[config.mk]
export PLATFORM = ihp-sg13g2
export DESIGN_NAME = song_sequencer
export DESIGN_NICKNAME = d
export VERILOG_FILES = /design/src/rtl/song_sequencer.sv
export SDC_FILE = /design/constraint.sdc
export NUM_CORES = 1
export LEC_CHECK = 0
export CAP_MARGIN = 20
export CORE_MARGIN = 20
export CORE_UTILIZATION = 61
export DETAILED_ROUTE_END_ITERATION = 16
export DONT_BUFFER_PORTS = 1
export HOLD_SLACK_MARGIN = 0.02
export PLACE_DENSITY = 0.81
export REMOVE_ABC_BUFFERS = 1
export SETUP_SLACK_MARGIN = 0.2
export SYNTH_ARGS = -nofsm -noshare
export SYNTH_HDL_FRONTEND = slang
export SYNTH_SLANG_ARGS = --single-unit
[constraint.sdc]
create_clock -name clk -period 1.4 [get_ports clk]
set_input_delay 0.14 -clock clk [delete_from_list [all_inputs] [get_ports clk]]
set_output_delay 0.14 -clock clk [all_outputs]
set_load 0.02 [all_outputs]
[src/rtl/song_sequencer.sv]
`timescale 1ns/1ps
// song_sequencer: walks one song region of a synchronous note ROM and hands each note to the
// note player over a valid/ready handshake. Define SONG_SEQUENCER_LOOP_EN to enable looping.
module song_sequencer #(
  parameter int SONG_W  = 2,
  parameter int OFS_W   = 7,
  parameter int DATA_W  = 16,
  parameter int ROM_LAT = 1
) (
  input  logic                      clk,
  input  logic                      reset_n,
  input  logic                      play,
  input  logic                      pause,
  input  logic                      loop,
  input  logic [SONG_W-1:0]         song,
  input  logic                      note_done,
  input  logic                      note_ready,
  output logic [SONG_W+OFS_W-1:0]   rom_addr,
  input  logic [DATA_W-1:0]         rom_data,
  output logic [DATA_W-1:0]         out_data,
  output logic                      new_note,
  output logic [OFS_W-1:0]          note_index,
  output logic                      song_done,
  output logic                      loop_wrap,
  output logic                      busy
);

  typedef enum logic [2:0] {
    S_IDLE,
    S_FETCH,
    S_ISSUE,
    S_WAIT,
    S_DONE
  } state_t;

  localparam logic [1:0]       LAT_LAST = 2'(ROM_LAT);
  localparam logic [OFS_W-1:0] OFS_LAST = '1;

  state_t              state_q, state_d;
  logic [SONG_W-1:0]   song_q, song_d;
  logic [OFS_W-1:0]    offset_q, offset_d;
  logic [1:0]          cnt_q, cnt_d;
  logic [DATA_W-1:0]   out_data_q, out_data_d;
  logic [OFS_W-1:0]    note_index_q, note_index_d;
  logic                end_pend_q, end_pend_d;
  logic                done_pend_q, done_pend_d;
  logic                loop_wrap_q, loop_wrap_d;
  logic                accept;
  logic                end_song;
  logic                loop_active;

`ifdef SONG_SEQUENCER_LOOP_EN
  assign loop_active = loop;
`else
  logic loop_unused;
  assign loop_unused = loop;
  assign loop_active = 1'b0;
`endif

  // Stop also withdraws the offer immediately so a dropped note can never be accepted.
  assign new_note   = (state_q == S_ISSUE) && play && !pause;
  assign accept     = new_note && note_ready;
  assign rom_addr   = {song_q, offset_q};
  assign out_data   = out_data_q;
  assign note_index = note_index_q;
  assign song_done  = (state_q == S_DONE);
  assign loop_wrap  = loop_wrap_q;
  assign busy       = (state_q != S_IDLE) && (state_q != S_DONE);

  always_comb begin
    state_d      = state_q;
    song_d       = song_q;
    offset_d     = offset_q;
    cnt_d        = cnt_q;
    out_data_d   = out_data_q;
    note_index_d = note_index_q;
    end_pend_d   = end_pend_q;
    done_pend_d  = done_pend_q;
    loop_wrap_d  = 1'b0;
    end_song     = 1'b0;

    case (state_q)
      S_IDLE: begin
        if (play && !pause) begin
          state_d     = S_FETCH;
          song_d      = song;
          offset_d    = '0;
          cnt_d       = '0;
          end_pend_d  = 1'b0;
          done_pend_d = 1'b0;
        end
      end
      S_FETCH: begin
        if (!play) begin
          state_d = S_IDLE;
        end else if (!pause) begin
          if (cnt_q == LAT_LAST) begin
            cnt_d      = '0;
            out_data_d = rom_data;
            if (rom_data == '0) begin
              end_song = 1'b1;
            end else begin
              state_d = S_ISSUE;
            end
          end else begin
            cnt_d = cnt_q + 2'd1;
          end
        end
      end
      S_ISSUE: begin
        if (!play) begin
          state_d = S_IDLE;
        end else if (accept) begin
          note_index_d = offset_q;
          // The last slot of a region never wraps the address; it arms the end-of-song path.
          if (offset_q == OFS_LAST) begin
            end_pend_d = 1'b1;
          end else begin
            offset_d = offset_q + 1'b1;
          end
          state_d = S_WAIT;
        end
      end
      S_WAIT: begin
        if (!play) begin
          state_d = S_IDLE;
        end else if (pause) begin
          if (note_done) begin
            done_pend_d = 1'b1;
          end
        end else if (note_done || done_pend_q) begin
          done_pend_d = 1'b0;
          if (end_pend_q) begin
            end_song = 1'b1;
          end else begin
            state_d = S_FETCH;
            cnt_d   = '0;
          end
        end
      end
      S_DONE: begin
        if (!play && !pause) begin
          state_d = S_IDLE;
        end
      end
      default: begin
        state_d = S_IDLE;
      end
    endcase

    if (end_song) begin
      end_pend_d = 1'b0;
      if (loop_active) begin
        offset_d    = '0;
        cnt_d       = '0;
        loop_wrap_d = 1'b1;
        state_d     = S_FETCH;
      end else begin
        state_d = S_DONE;
      end
    end

    if (state_d == S_IDLE) begin
      done_pend_d = 1'b0;
    end
  end

  always_ff @(posedge clk or negedge reset_n) begin
    if (!reset_n) begin
      state_q      <= S_IDLE;
      song_q       <= '0;
      offset_q     <= '0;
      cnt_q        <= '0;
      out_data_q   <= '0;
      note_index_q <= '0;
      end_pend_q   <= 1'b0;
      done_pend_q  <= 1'b0;
      loop_wrap_q  <= 1'b0;
    end else begin
      state_q      <= state_d;
      song_q       <= song_d;
      offset_q     <= offset_d;
      cnt_q        <= cnt_d;
      out_data_q   <= out_data_d;
      note_index_q <= note_index_d;
      end_pend_q   <= end_pend_d;
      done_pend_q  <= done_pend_d;
      loop_wrap_q  <= loop_wrap_d;
    end
  end

endmodule
[ihp-sg13g2_excerpts/config.mk]
# Some lines of ihp-sg13g2/config.mk
# A value set with ?= is a default, which the design's own settings replace.
export DONT_USE_CELLS += \
sg13g2_lgcp_1 \
sg13g2_sighold \
sg13g2_slgcp_1 \
sg13g2_dfrbp_2
export CORE_MARGIN ?= 17.5
export PLACE_DENSITY ?= 0.65
export MIN_ROUTING_LAYER    ?= Metal2
export MAX_ROUTING_LAYER    ?= Metal5
[ihp-sg13g2_excerpts/tech.lef]
# Some lines of ihp-sg13g2/lef/sg13g2_tech.lef
LAYER Metal1
  TYPE ROUTING ;
  DIRECTION HORIZONTAL ;
  PITCH 0.42 ;
  WIDTH 0.16 ;
END Metal1
LAYER Metal2
  TYPE ROUTING ;
  DIRECTION VERTICAL ;
  PITCH 0.48 ;
  WIDTH 0.20 ;
END Metal2
LAYER Metal3
  TYPE ROUTING ;
  DIRECTION HORIZONTAL ;
  PITCH 0.42 ;
  WIDTH 0.20 ;
END Metal3
LAYER Metal4
  TYPE ROUTING ;
  DIRECTION VERTICAL ;
  PITCH 0.48 ;
  WIDTH 0.20 ;
END Metal4
LAYER Metal5
  TYPE ROUTING ;
  DIRECTION HORIZONTAL ;
  PITCH 0.42 ;
  WIDTH 0.20 ;
END Metal5
# Some lines of ihp-sg13g2/lef/sg13g2_stdcell.lef
SITE CoreSite
  CLASS CORE ;
  SIZE 0.48 BY 3.78 ;
END CoreSite
[ihp-sg13g2_excerpts/setRC.tcl]
# Some lines of ihp-sg13g2/setRC.tcl
# Resistance in kohm and capacitance in pF, per um of wire. Final timing uses extracted values instead.
set_layer_rc -layer Metal2 -resistance 2.53519E-03 -capacitance 1.69121E-04
set_layer_rc -layer Metal3 -resistance 1.54329E-03 -capacitance 1.82832E-04
set_layer_rc -layer Metal4 -resistance 6.31424E-04 -capacitance 1.66454E-04
set_layer_rc -layer Metal5 -resistance 6.84051E-04 -capacitance 8.57431E-05
set_wire_rc -signal -resistance 2.07259E-03 -capacitance 1.73072E-04
set_wire_rc -clock -resistance 2.48603E-03 -capacitance 1.44812E-04
[ihp-sg13g2_excerpts/cells.lib]
/* Parts of the Liberty data used for synthesis and timing (excerpt, values as in the source). It
   holds, for a selection of cell families, the type with the most instances after synthesis (run
   1). Some cells of the worst setup path after synthesis (run 1) are included. Some of that path's
   arcs have their delay table, with only the index points near the path's slews and loads. Of an
   arc's conditions, only those that set its delay on the path are kept. Further tables are
   examples, with their first few index points only. Other cells, attributes and tables are omitted.
   */
/* ihp-sg13g2/lib/sg13g2_stdcell_typ_1p20V_25C.lib */
library (sg13g2_stdcell_typ_1p20V_25C) {
  delay_model : table_lookup;
  capacitive_load_unit (1,pf);
  leakage_power_unit : "1pW";
  time_unit : "1ns";
  voltage_unit : "1V";
  input_threshold_pct_fall : 50;
  input_threshold_pct_rise : 50;
  nom_temperature : 25;
  nom_voltage : 1.2;
  output_threshold_pct_fall : 50;
  output_threshold_pct_rise : 50;
  slew_lower_threshold_pct_fall : 20;
  slew_lower_threshold_pct_rise : 20;
  slew_upper_threshold_pct_fall : 80;
  slew_upper_threshold_pct_rise : 80;
  operating_conditions (sg13g2_stdcell_typ_1p20V_25C) {
    process : 1;
    temperature : 25;
    voltage : 1.2;
  }
  lu_table_template (TIMING_DELAY_7x7ds1) {
    variable_1 : input_net_transition;
    variable_2 : total_output_net_capacitance;
  }
  power_lut_template (passive_POWER_7x1ds1) {
    variable_1 : input_transition_time;
  }
  cell (sg13g2_a21o_1) {
    area : 12.7008;
    pin (X) {
      direction : "output";
      function : "((A1*A2)+B1)";
      max_capacitance : 0.3;
      timing () {
        related_pin : "B1";
        timing_sense : positive_unate;
        timing_type : combinational;
        when : "(A1 * !A2)";
        cell_fall (TIMING_DELAY_7x7ds1) {
          index_1 ("0.0186, 0.0966, 0.174");
          index_2 ("0.001, 0.0234");
          values ( \
            "0.0901402, 0.154753", \
            "0.12255, 0.187535", \
            "0.146158, 0.212662" \
          );
        }
      }
    }
    pin (A1) {
      direction : "input";
      capacitance : 0.00271758;
    }
    pin (A2) {
      direction : "input";
      capacitance : 0.00280734;
    }
    pin (B1) {
      direction : "input";
      capacitance : 0.00263163;
    }
  }
  cell (sg13g2_a21oi_1) {
    area : 9.072;
    pin (Y) {
      direction : "output";
      function : "!((A1*A2)+B1)";
      max_capacitance : 0.3;
      timing () {
        related_pin : "A2";
        timing_sense : negative_unate;
        timing_type : combinational;
        cell_fall (TIMING_DELAY_7x7ds1) {
          index_1 ("0.174, 0.3294");
          index_2 ("0.001, 0.0234, 0.039");
          values ( \
            "0.0914559, 0.207923, 0.275062", \
            "0.117786, 0.261257, 0.336195" \
          );
        }
      }
    }
    pin (A1) {
      direction : "input";
      capacitance : 0.00301392;
    }
    pin (A2) {
      direction : "input";
      capacitance : 0.00304949;
    }
    pin (B1) {
      direction : "input";
      capacitance : 0.00287829;
    }
  }
  cell (sg13g2_dfrbpq_1) {
    area : 48.9888;
    cell_leakage_power : 510.516;
    pin (Q) {
      direction : "output";
      function : "IQ";
      max_capacitance : 0.3;
      timing () {
        related_pin : "CLK";
        timing_sense : non_unate;
        timing_type : rising_edge;
        cell_rise (TIMING_DELAY_7x7ds1) {
          index_1 ("0.0186, 0.0966, 0.174");
          index_2 ("0.001, 0.0234, 0.039");
          values ( \
            "0.156312, 0.221556, 0.264872", \
            "0.193883, 0.259702, 0.303134", \
            "0.219552, 0.28525, 0.328671" \
          );
        }
      }
    }
    pin (CLK) {
      direction : "input";
      capacitance : 0.00276968;
      internal_power () {
        rise_power (passive_POWER_7x1ds1) {
          index_1 ("0.0186, 0.0966");
          values ( \
            "0.0110468, 0.0106605" \
          );
        }
      }
    }
    pin (D) {
      direction : "input";
      capacitance : 0.00141962;
    }
    pin (RESET_B) {
      direction : "input";
      capacitance : 0.00508666;
    }
    ff (IQ,IQN) {
      clear : "RESET_B'";
      clocked_on : "CLK";
      next_state : "D";
    }
  }
  cell (sg13g2_inv_1) {
    area : 5.4432;
    cell_leakage_power : 63.0032;
    pin (Y) {
      direction : "output";
      function : "!(A)";
      max_capacitance : 0.3;
    }
    pin (A) {
      direction : "input";
      capacitance : 0.00286745;
    }
  }
  cell (sg13g2_mux2_1) {
    area : 18.144;
    cell_leakage_power : 246.339;
    pin (X) {
      direction : "output";
      function : "(!S*A0)+(S*A1)";
      max_capacitance : 0.3;
      timing () {
        related_pin : "S";
        timing_sense : positive_unate;
        timing_type : combinational;
        when : "(!A0 * A1)";
        cell_fall (TIMING_DELAY_7x7ds1) {
          index_1 ("0.0186, 0.0966");
          index_2 ("0.001, 0.0234");
          values ( \
            "0.108231, 0.174103", \
            "0.13872, 0.20482" \
          );
        }
      }
    }
    pin (A0) {
      direction : "input";
      capacitance : 0.00278055;
    }
    pin (A1) {
      direction : "input";
      capacitance : 0.00288461;
    }
    pin (S) {
      direction : "input";
      capacitance : 0.00505031;
    }
  }
  cell (sg13g2_nand3_1) {
    area : 9.072;
    pin (Y) {
      direction : "output";
      function : "!(A*B*C)";
      max_capacitance : 0.3;
      timing () {
        related_pin : "B";
        timing_sense : negative_unate;
        timing_type : combinational;
        cell_fall (TIMING_DELAY_7x7ds1) {
          index_1 ("0.0966, 0.174");
          index_2 ("0.001, 0.0234, 0.039");
          values ( \
            "0.0793009, 0.223065, 0.316535", \
            "0.0964369, 0.254611, 0.349713" \
          );
        }
      }
    }
    pin (A) {
      direction : "input";
      capacitance : 0.00287977;
    }
    pin (B) {
      direction : "input";
      capacitance : 0.00300949;
    }
    pin (C) {
      direction : "input";
      capacitance : 0.00297917;
    }
  }
  cell (sg13g2_nor2_1) {
    area : 7.2576;
    cell_leakage_power : 82.9235;
    pin (Y) {
      direction : "output";
      function : "!(A+B)";
      max_capacitance : 0.3;
    }
    pin (A) {
      direction : "input";
      capacitance : 0.00304068;
    }
    pin (B) {
      direction : "input";
      capacitance : 0.00291906;
    }
  }
  cell (sg13g2_nor3_1) {
    area : 9.072;
    pin (Y) {
      direction : "output";
      function : "!(A+B+C)";
      max_capacitance : 0.3;
      timing () {
        related_pin : "B";
        timing_sense : negative_unate;
        timing_type : combinational;
        cell_rise (TIMING_DELAY_7x7ds1) {
          index_1 ("0.174, 0.3294");
          index_2 ("0.001, 0.0234");
          values ( \
            "0.112423, 0.325133", \
            "0.133441, 0.375226" \
          );
        }
      }
    }
    pin (A) {
      direction : "input";
      capacitance : 0.00301098;
    }
    pin (B) {
      direction : "input";
      capacitance : 0.00302226;
    }
    pin (C) {
      direction : "input";
      capacitance : 0.00289876;
    }
  }
}
======== The excerpt's cells in the synthesized netlist (run 1) ========
instances and area
  library cell                   number  total area (um^2)
  dfrbpq_1                       39      1910.6
  mux2_1                         19      344.7
  nor2_1                         10      72.6
  inv_1                          9       49.0
  a21oi_1                        7       63.5
  nor3_1                         7       63.5
  nand3_1                        6       54.4
  a21o_1                         4       50.8
  types not in the excerpt (23)  67      780.1
  all cells                      168     3389.2

======== Worst setup path after synthesis (run 1), arc by arc ========
No wires, ideal clock.
launch
  path type ............................... flip-flop to flip-flop
  launch clock arrival .................... 0.0000 ns
arcs
  library cell  pins    transitions  input slew (ns)  output load (pF)  arc delay (ns)  arrival at the output (ns)
  dfrbpq_1      CLK->Q  rise->rise   0.0000           0.0384            0.2540          0.2540
  nand3_1       B->Y    rise->fall   0.1630           0.0174            0.2082          0.4622
  nor3_1        B->Y    fall->rise   0.1756           0.0174            0.2685          0.7307
  a21oi_1       A2->Y   rise->fall   0.2589           0.0050            0.1293          0.8600
  mux2_1        S->X    fall->fall   0.0784           0.0026            0.1362          0.9962
  a21o_1        B1->X   fall->fall   0.0354           0.0014            0.0983          1.0945
at the end point
  arrival ................................. 1.0945 ns
  required time ........................... 1.2811 ns
  setup slack ............................. 0.1866 ns

==> results of run 1 <==
==> synthesized netlist by cell type, types with 2 or more instances <==
cell / count
a22oi_1: 3
nor3_2: 2
mux2_1: 19
and2_1: 4
mux2_2: 7
and3_1: 2
or3_2: 2
nor2b_1: 5
buf_2: 3
dfrbpq_1: 39
a21o_1: 4
nand2b_1: 8
nor4_1: 9
nand2_1: 4
nand3_1: 6
nor2_1: 10
o21ai_1: 6
a21oi_1: 7
inv_1: 9
nor3_1: 7
buf_1: 2
==> worst min path at each step <==
| stage | end | slack, ns | depth (start not counted) | start |
|---|---|---|---|---|
| 2_1_floorplan | cnt_q[0] | 0.24 | 0 | reset_n |
| 3_3_place_gp | done_pend_q | 0.26 | 0 | reset_n |
| 3_5_place_dp | done_pend_q | 0.27 | 0 | reset_n |
| 4_1_cts | done_pend_q | 0.03 | 0 | reset_n |
| 5_1_grt | out_data[8] | 0.02 | 1 | rom_data[8] |
| 6_report | out_data[6] | 0.05 | 1 | rom_data[6] |
==> per-stage QoR <==
stage	std cells	hold slack (ns)
after floorplan	161	0.2370
after global placement	174	0.2637
after detailed placement	174	0.2676
after CTS	185	0.03220
after global routing	194	0.01953
final	194	0.04909
==> worst max-delay path, stage by stage (launching register included) <==
cell and delay [ns]:
dfrbpq_2 0.23, buf_2 0.13, o21ai_1 0.13, or4_2 0.25, a21o_1 0.14, and2_1 0.09
a21oi_1 0.07
==> flip-flops by register name (all words and copies together) (netlist names) <==
| register | count |
|---|---|
| cnt_q | 2 |
| done_pend_q | 1 |
| end_pend_q | 1 |
| note_index | 7 |
| offset_q | 7 |
| out_data | 16 |
| song_q | 2 |
| state_q | 3 |
==> cells by family after synthesis <==
logic type	count (synthesis)	share of synthesized area (%)
AOI/OAI and AO/OA	21	6.367
muxes	26	14.29
other	1	0.2141
DFF	39	56.37
and+or+nand+nor	64	18.52
buffers and inverters	16	3.801
xor gates and xnor gates	1	0.4283
==> timing repair <==
item,4_1_cts,5_1_grt
endpoints found under the hold margin,0,32
gates resized for setup,5,4
pin swaps,0,1
setup buffers,1,3
endpoints found under the setup margin,25,16
hold buffers,0,6
==> routing by layer <==
metal	routed length, um	part of all wire, %	global-route usage, %	vias to the layer above
Metal1	-	-	-	678
Metal2	3499	54	19.01	648
Metal3	2695	42	9.791	50
Metal4	267	4.1	0.1505	0
Metal5	0	0	0	-
==> power breakdown <==
part	switching [uW]	total (uW)	internal, uW
Sequential	234	2050	1820
Clock	233	470	237
Combinational	105	249	145
Total	571	2770	2200
==> layout make-up <==
type	instances	area [um2]
clock buffers	9	130.6
clock inverters	1	5.443
fillers	240	1595
inverters	9	48.99
multi-input cells	112	1366
flip-flops and latches	39	1914
tie cells	1	7.258
repair buffers	23	241.3
==> summary.md, run 1 <==
| Metric | Value |
|---|---|
| Status | `finished, violations left` |
| Failing checks | `fanout limit` |
| CP startpoint | `state_q[0]` |
| Max clock buf depth | `2` |
| Final Hold Fails | `0` |
| DRC Markers | `0` |
| Warnings from Yosys | `1` |
| Fin area | `3714 um2` |
| Vias in the first global route | `1348` |
| Via count | `1376` |
| R2R Path Start | `state_q[0]` |
| Initial antenna violation count | `0` |
| Total wire length | `~6500 um` |
| CTS root buf | `buf_4` |
| Starting Density | `63.84%` |
| Clk pin slew, worst setup/hold paths | `~0.040 ns` |
| P&R area growth vs syn | `9.583%` |
| TritonCTS Sinks | `39` |
| Slew HR | `71.03%` |
| Slew Viols, Final | `0` |
| First-pass GRT wire length | `9388 um` |
| Tcrit/Tclk final | `around 83%` |
| Synthesized area per cell | `20.17 um2` |
| Unrepaired setup endpoints after global routing | `yes` |
| Mapped Area | `3389 um2` |
| Crit path capture | `done_pend_q` |
| Nets | `220` |
| Worst Path Max Fanout | `8` |
| Worst r2r dst | `done_pend_q` |
| Post-synth cell types | `31` |
| DR pass1 iterations | `4` |
| Commonest non-fill, non-tap cell in the layout | `dfrbpq_1` |
| PwrDens | `746.7 nW/um2` |
| Via density per instance | `between 7 and 8` |
| Leakage power | `approximately 0.12 uW` |
| Share of the synthesized area in the top cell type | `56.37%` |
| Setup TNS | `0 ns` |
| Worst EP arrival | `1.26 ns` |
| Data required time of the critical path | `1.50 ns` |
| Startpoint types | `flop` |
| Final setup viols | `0` |
| Routed Antenna Nets | `0` |
| Diode count | `0` |
| WL per Instance | `around 33 um` |
| Commonest cells after routing, fill and taps aside | `dfrbpq_1 (37), mux2_1 (19), inv_1 (10), nor2_1 (10), buf_4 (10)` |
| Final Skew | `~0.0049 ns` |
| Site Rows | `19` |
| Die area | `around 13000 um2` |
| Latest clock arrival within the worst-skew pair | `0.22 ns` |
| Min-Delay Path Class | `input pin to flop` |
| Gr ovfl total | `0` |
| IO Count | `61` |
| Number of buffers created by CTS | `9` |
| CP Class | `flop to flop` |
| Worst Setup Slack post-DPL | `0.1395 ns` |
| Gr usage total | `6.934%` |
| Max-capacitance violation count | `0` |
| CTS H-tree lvls | `3` |
| Die height | `114.5 um` |
| Worst slew pin tran | `0.7263 ns` |
| Primary FF master, synth | `dfrbpq_1` |
| Minimum clock period | `between 1 and 1.5 ns` |
| Post-synthesis sequential area ratio | `56.37%` |
| Largest net degree at the start of global routing | `40` |
| Core Footprint | `5309 um2` |
| PortBufs | `0` |
| Final Core Density | `a little over two thirds` |
| Die W | `114.5 um` |
| Cell Area, Placed | `3415 um2` |
| Initial DRC Count | `109` |
| Flop2flop setup slack | `0.24 ns` |
| Pins over their fanout limit | `2` |
| #FFs+latches synth | `39` |
| Tap Count | `0` |
| DP HPWL | `4867 um` |
| Yosys top cell by area | `dfrbpq_1` |
| Post-Synthesis Cells | `168` |
| Top cells by area, synth | `dfrbpq_1 (56%), mux2_1 (10%), mux2_2 (4.1%), nor4_1 (2.9%), nand2b_1 (2.1%)` |
| Setup slack after layout | `0.2413 ns` |
| Max IR drop VDD | `2.357 mV` |
| Worst setup EP type | `flop` |
| R2R depth | `6` |
| Fmax | `863.1 MHz` |
| RD Place Congestion | `0.4953` |
| Share of layout cells above drive strength 1 | `18.04%` |
| CTS tree | `built` |
| Design Power | `2773 uW` |
No activity file was read; power rests on OpenSTA's default activity.
==> run 2: changes to the inputs <==
==> constraint.sdc (replaced) <==
create_clock -name clk -period 1.1 [get_ports clk]
set_input_delay 0.11 -clock clk [delete_from_list [all_inputs] [get_ports clk]]
set_output_delay 0.11 -clock clk [all_outputs]
set_load 0.02 [all_outputs]
==> run 2 against run 1 <==
- the flow finishes with violations (hold timing, setup timing)
- sequential cell count unchanged
- via count up 18%
- final area up 17%
- clock skew up 0.0030 ns
- combinational power up 67%
- maximum frequency up 2.4%
- utilization up 12 points
- worst setup slack worse by 0.27 ns
- first-iteration DRC count down 25%
- hold slack worse by 0.070 ns
- clock power up 33%
- global-route usage up 1.8 points
- critical path type unchanged
==> summary.md, run 2 (synthesis results as in run 1) <==
| Metric | Value |
|---|---|
| Status | `finished, violations left` |
| Failing checks | `hold timing, setup timing` |
| Sw power | `781.4 uW` |
| Min-Delay Path Class | `input pin to async pin` |
| Die area | `between 10000 and 15000 um2` |
| P&R area growth vs syn | `28.21%` |
| Vias in the first global route | `1570` |
| Slew HR | `90.75%` |
| Share of layout cells above drive strength 1 | `25.43%` |
| Via count | `1621` |
| Via density per instance | `about 7` |
| Flop2flop setup slack | `-0.03 ns` |
| Commonest non-fill, non-tap cell in the layout | `dfrbpq_1` |
| Max clock buf depth | `2` |
| DR pass1 iterations | `4` |
| Final setup viols | `9` |
| Final Skew | `0.007926 ns` |
| Crit path max-delay family | `simple AND/OR/NAND/NOR gates` |
| Commonest cells after routing, fill and taps aside | `dfrbpq_1 (37), buf_1 (27), mux2_1 (19), dlygate4sd3_1 (18), buf_4 (11)` |
| Critical path's largest stage delay | `0.23 ns` |
| Leakage power | `0.1013 uW` |
| Worst Hold Slack | `-0.02091 ns` |
| Clk pwr share | `roughly 17%` |
| Worst setup EP type | `flop` |
| DRC Markers | `0` |
| Final Hold Fails | `38` |
| Initial antenna violation count | `0` |
| CTS tree | `built` |
| CP Class | `flop to flop` |
| Fmax | `883.5 MHz` |
| Sequential Power Share | `71.5%` |
| Gr ovfl total | `0` |
| Max-capacitance violation count | `0` |
| Switching Share | `a little over a fifth` |
| # fillers | `168` |
| Nets | `~260` |
| First-pass GRT wire length | `between 10000 and 15000 um` |
| CTS root buf | `buf_4` |
| Minimum clock period | `1.132 ns` |
| Cell count along the critical path | `5` |
| Tcrit/Tclk final | `102.9%` |
| PortBufs | `0` |
| Final Core Density | `81.85%` |
| Routed Antenna Nets | `0` |
| Total wire length | `8365 um` |
| Combinational share of power | `a little under an eighth` |
| Worst EP arrival | `around 1.2 ns` |
| R2R Path Start | `state_q[1]` |
| Initial DRC Count | `82` |
| Tap Count | `0` |
| IO Count | `61` |
| Latest clock arrival within the worst-skew pair | `0.23 ns` |
| Gr usage total | `approximately 8.7%` |
| Worst r2r dst | `note_index[2]` |
| Int Power | `2878 uW` |
| Metal4 routed WL | `665 um` |
| WP buf/inv | `1` |
| Data required time of the critical path | `roughly 1.2 ns` |
| Metal2 Routed Length | `4543 um` |
| Final Non-Filler Cells | `about 230` |
| Max IR drop VDD | `4.101 mV` |
| Diode count | `0` |
| Slowest cell on crit path | `or4_1` |
| Starting Density | `63.84%` |
| Unrepaired setup endpoints after global routing | `yes` |
| Slew Viols, Final | `0` |
| Die height | `114.5 um` |
| Pins over their fanout limit | `0` |
| PwrDens | `842.1 nW/um2` |
| WL per Instance | `36.06 um` |
| Startpoint types | `flop` |
| Clk pin slew, worst setup/hold paths | `0.05 ns` |
| Core Footprint | `5309 um2` |
| CTS H-tree lvls | `3` |
| Critical Path, Cell by Cell | `nor2b_2, or4_1, nor3_2, buf_8, mux2_2` |
| Die W | `114.5 um` |
| Worst slew pin tran | `0.2319 ns` |
| Number of flip-flops in the largest register | `16` |
| Worst Path Max Fanout | `8` |
| DP HPWL | `5051 um` |
| Site Rows | `19` |
| R2R depth | `5` |
| Number of buffers created by CTS | `9` |
| Placed cell count | `185` |
| Largest net degree at the start of global routing | `40` |
| RD Place Congestion | `0.4957` |
| TritonCTS Sinks | `39` |
| Setup slack after layout | `-0.03191 ns` |
| Metal3 Wirelength | `between 3000 and 4000 um` |
-- run 2: layer usage --
metal,track usage (%),vias to the layer above,share of wire [%]
Metal5,0,-,0
Metal4,0.3387,0,7.9
Metal3,11.54,103,38
Metal2,24.80,759,54
Metal1,-,759,-
-- run 2: layout make-up --
class                      count  area [um2]  share of cell area (%)
sequential                    39        1914                   44.05
multi-input combinational    112        1446                   33.28
timing repair buffer          61       783.8                   18.04
clock buffer                   9       130.6                   3.006
inverter                       9       58.06                   1.336
tie                            1       7.258                  0.1670
clock inverter                 1       5.443                  0.1253
-- run 2: how the worst max path moves through the flow --
stage	start	end
CTS	state_q[1]	note_index[2]
global route	state_q[1]	note_index[3]
global placement	state_q[2]	end_pend_q
finish	state_q[1]	note_index[2]
detailed placement	state_q[2]	offset_q[2]
floorplan	state_q[0]	done_pend_q
-- run 2: worst register-to-register path: stages (launching register included) --
cell      delay, ns
dfrbpq_2       0.21
nor2b_2        0.10
or4_1          0.23
nor3_2         0.17
buf_8          0.13
mux2_2         0.18
-- run 2: repair_timing --
action,CTS,global route
hold endpoints to repair,55,41
gates resized for setup,23,18
hold buffers,16,2
endpoints found under the setup margin,38,42
setup buffers,11,8
gates cloned,0,0
pin swaps,6,9
-- run 2: power by group through the flow --
| stage | Clock (uW) | Sequential (uW) | Combinational (uW) |
|---|---|---|---|
| 6_report | 627 | 2620 | 417 |
| 4_1_cts | 616 | 2620 | 357 |
| 2_1_floorplan | 0 | 2570 | 217 |
| 3_5_place_dp | 0 | 2640 | 280 |
| 5_1_grt | 690 | 2640 | 445 |
| 3_3_place_gp | 0 | 2630 | 268 |
-- run 2: metrics by stage --
| step | total power [uW] | setup WS [ns] | setup TNS, ns | hold slack, ns | area [um2] |
|---|---|---|---|---|---|
| 2_1_floorplan | 2792 | -0.9957 | -17.40 | 0.2070 | 3309 |
| 3_3_place_gp | 2896 | 0.01392 | 0 | 0.2312 | 3514 |
| 3_5_place_dp | 2916 | -0.04494 | -0.07682 | 0.2290 | 3514 |
| 4_1_cts | 3588 | 0.03590 | 0 | -0.006874 | 4131 |
| 5_1_grt | 3774 | -0.06115 | -0.7182 | -0.03456 | 4345 |
| 6_report | 3659 | -0.03191 | -0.2142 | -0.02091 | 4345 |
==> run 3: changes to the inputs <==
--- a/config.mk
+++ b/config.mk
@@ -7,11 +7,12 @@
 export LEC_CHECK = 0
 export CAP_MARGIN = 20
 export CORE_MARGIN = 20
-export CORE_UTILIZATION = 61
+export CORE_UTILIZATION = 55
+export CTS_CLUSTER_SIZE = 6
 export DETAILED_ROUTE_END_ITERATION = 16
 export DONT_BUFFER_PORTS = 1
 export HOLD_SLACK_MARGIN = 0.02
-export PLACE_DENSITY = 0.81
+export PLACE_DENSITY = 0.77
 export REMOVE_ABC_BUFFERS = 1
 export SETUP_SLACK_MARGIN = 0.2
 export SYNTH_ARGS = -nofsm -noshare
==> constraint.sdc (replaced) <==
create_clock -name clk -period 0.9 [get_ports clk]
set_input_delay 0.09 -clock clk [delete_from_list [all_inputs] [get_ports clk]]
set_output_delay 0.09 -clock clk [all_outputs]
set_load 0.02 [all_outputs]
==> run 3 against run 2 <==
- power rose by 22%
- final area rose by 4.8%
- largest power group unchanged
- first-iteration DRC count is 83% higher
- sequential cell count is the same
- clock skew shrank 0.0024 ns
- worst setup slack got worse by 0.15 ns
- global-route usage down 0.34 points
- critical path type unchanged
- the flow still finishes with violations (hold timing, setup timing)
==> summary.md, run 3 (synthesis results as in run 1) <==
| Metric | Value |
|---|---|
| DR pass1 iterations | `4` |
| Number of buffers created by CTS | `9` |
| Initial antenna violation count | `0` |
| CTS H-tree lvls | `3` |
| Final Skew | `about 0.0056 ns` |
| Slew Viols, Final | `0` |
| Max clock buf depth | `2` |
| Core Footprint | `5915 um2` |
| CP Class | `flop to flop` |
| Worst Hold Slack | `-0.03432 ns` |
| Commonest non-fill, non-tap cell in the layout | `buf_1` |
| PwrDens | `983.9 nW/um2` |
| Via count | `1731` |
| Pins over their fanout limit | `0` |
| Tcrit/Tclk final | `119.7%` |
| Min-Delay Path Class | `input pin to async pin` |
| Data required time of the critical path | `1.00 ns` |
| Die W | `about 120 um` |
| Final Non-Filler Cells | `roughly 260` |
| Critical path's largest stage delay | `0.20 ns` |
| Max-capacitance violation count | `0` |
| Leakage power | `between 0.1 and 0.15 uW` |
| Fmax | `928.6 MHz` |
| Placed cell count | `212` |
| Clk pin slew, worst setup/hold paths | `around 0.04 ns` |
| Die height | `118.5 um` |
| Final setup viols | `42` |
| CTS Hold Buffers Added | `18` |
| Commonest cells after routing, fill and taps aside | `buf_1 (39), dfrbpq_1 (36), mux2_1 (19), buf_2 (19), dlygate4sd3_1 (18)` |
| DRC Markers | `0` |
| WP buf/inv | `3` |
| Largest net degree at the start of global routing | `40` |
| Via density per instance | `6.762` |
| Gr ovfl total | `0` |
| Vias in the first global route | `~1700` |
| Worst setup EP type | `flop` |
| Startpoint types | `flop` |
| Unrepaired setup endpoints after global routing | `yes` |
| Worst Path Max Fanout | `5` |
| RD Place Congestion | `0.5382` |
| Setup TNS | `-5.065 ns` |
| CTS tree | `built` |
| Latest clock arrival within the worst-skew pair | `0.22 ns` |
| Final Hold Fails | `39` |
| Setup slack after layout | `-0.1769 ns` |
| IO Count | `61` |
| Slew HR | `88.56%` |
| Metal4 routed WL | `614 um` |
| Tap Count | `0` |
| P&R area growth vs syn | `34.37%` |
| Worst EP arrival | `1.17 ns` |
| Total wire length | `~8400 um` |
| DP HPWL | `5458 um` |
| PortBufs | `0` |
| Routed Antenna Nets | `0` |
| Starting Density | `57.30%` |
| Metal2 Routed Length | `4604 um` |
| Highest metal used | `Metal4` |
| Die area | `approximately 14000 um2` |
| Crit path max-delay family | `buffers and inverters` |
| Share of layout cells above drive strength 1 | `~29%` |
| Gr usage total | `8.383%` |
| Max IR drop VDD | `6.692 mV` |
| CTS root buf | `buf_4` |
| Metal3 Wirelength | `roughly 3200 um` |
| Site Rows | `20` |
| Failing checks | `hold timing, setup timing` |
| Status | `finished, violations left` |
| Flop2flop setup slack | `-0.18 ns` |
| Diode count | `0` |
| Slowest cell on crit path | `dfrbpq_2` |
| Nets | `282` |
| First-pass GRT wire length | `~13000 um` |
| WL per Instance | `32.90 um` |
| Worst slew pin tran | `around 0.29 ns` |
| Number of flip-flops in the largest register | `16` |
| Critical Path, Cell by Cell | `buf_2, nand2b_2, nor4_2, buf_8, a22oi_1, buf_1, a21oi_2` |
| TritonCTS Sinks | `39` |
| Initial DRC Count | `150` |
| Minimum clock period | `between 1 and 1.5 ns` |
[run 3: cell count changes in the layout (fill, tap and decap cells not counted), sizes merged]
cell / change
buf: +24
[run 3: area by class of cell]
class / instances / area [um2]
timing repair buffer: 85 / 974.3
tie: 1 / 7.258
inverter: 9 / 58.06
clock inverter: 1 / 5.443
multi-input combinational: 112 / 1462
sequential: 39 / 1916
fill: 223 / 1361
clock buffer: 9 / 130.6
[run 3: worst reg2reg max path: cells and delay by family (launching register included)]
| family | cells | stage delay, ns |
|---|---|---|
| buffers and inverters | 3 | 0.33 |
| DFF | 1 | 0.20 |
| and+or+nand+nor | 2 | 0.26 |
| AOI/OAI and AO/OA | 2 | 0.17 |
[run 3: what timing repair did]
action,4_1_cts,5_1_grt
endpoints found under the setup margin,42,46
gates resized for setup,39,12
hold endpoints to repair,57,39
setup buffers,10,6
pin swaps,9,8
[run 3: final timing paths]
check | depth (start not counted) | from | to
worst min register to register | 1 | cnt_q[1] | cnt_q[1]
worst max register to register | 7 | state_q[1] | state_q[1]
worst max-delay path | 7 | state_q[1] | state_q[1]
max in group asynchronous | 0 | reset_n | out_data[8]
worst min-delay path | 0 | reset_n | out_data[6]
min in group clk | 2 | play | state_q[1]
[run 3: stage by stage]
step | worst slack [ns] | total power, uW | util [%] | area (um2) | hold slack (ns)
detailed placement | -0.2782 | 3600 | 62.91 | 3721 | 0.2078
CTS | -0.1406 | 4470 | 75.43 | 4462 | -0.02695
finish | -0.1769 | 4481 | 76.99 | 4554 | -0.03432
global placement | -0.1490 | 3570 | 62.91 | 3721 | 0.2143
global route | -0.2270 | 4637 | 76.99 | 4554 | -0.04870
floorplan | -1.196 | 3412 | - | 3309 | 0.1870
[run 3: power breakdown]
group          total [uW]  internal, uW  switching [uW]
clock network         752           370             382
logic                 538           333             204
registers            3190          2830             360
[run 3: layer usage]
metal	vias up	track usage [%]
Metal1	808	-
Metal2	821	23.60
Metal3	102	11.11
Metal4	0	0.5822
Metal5	-	0
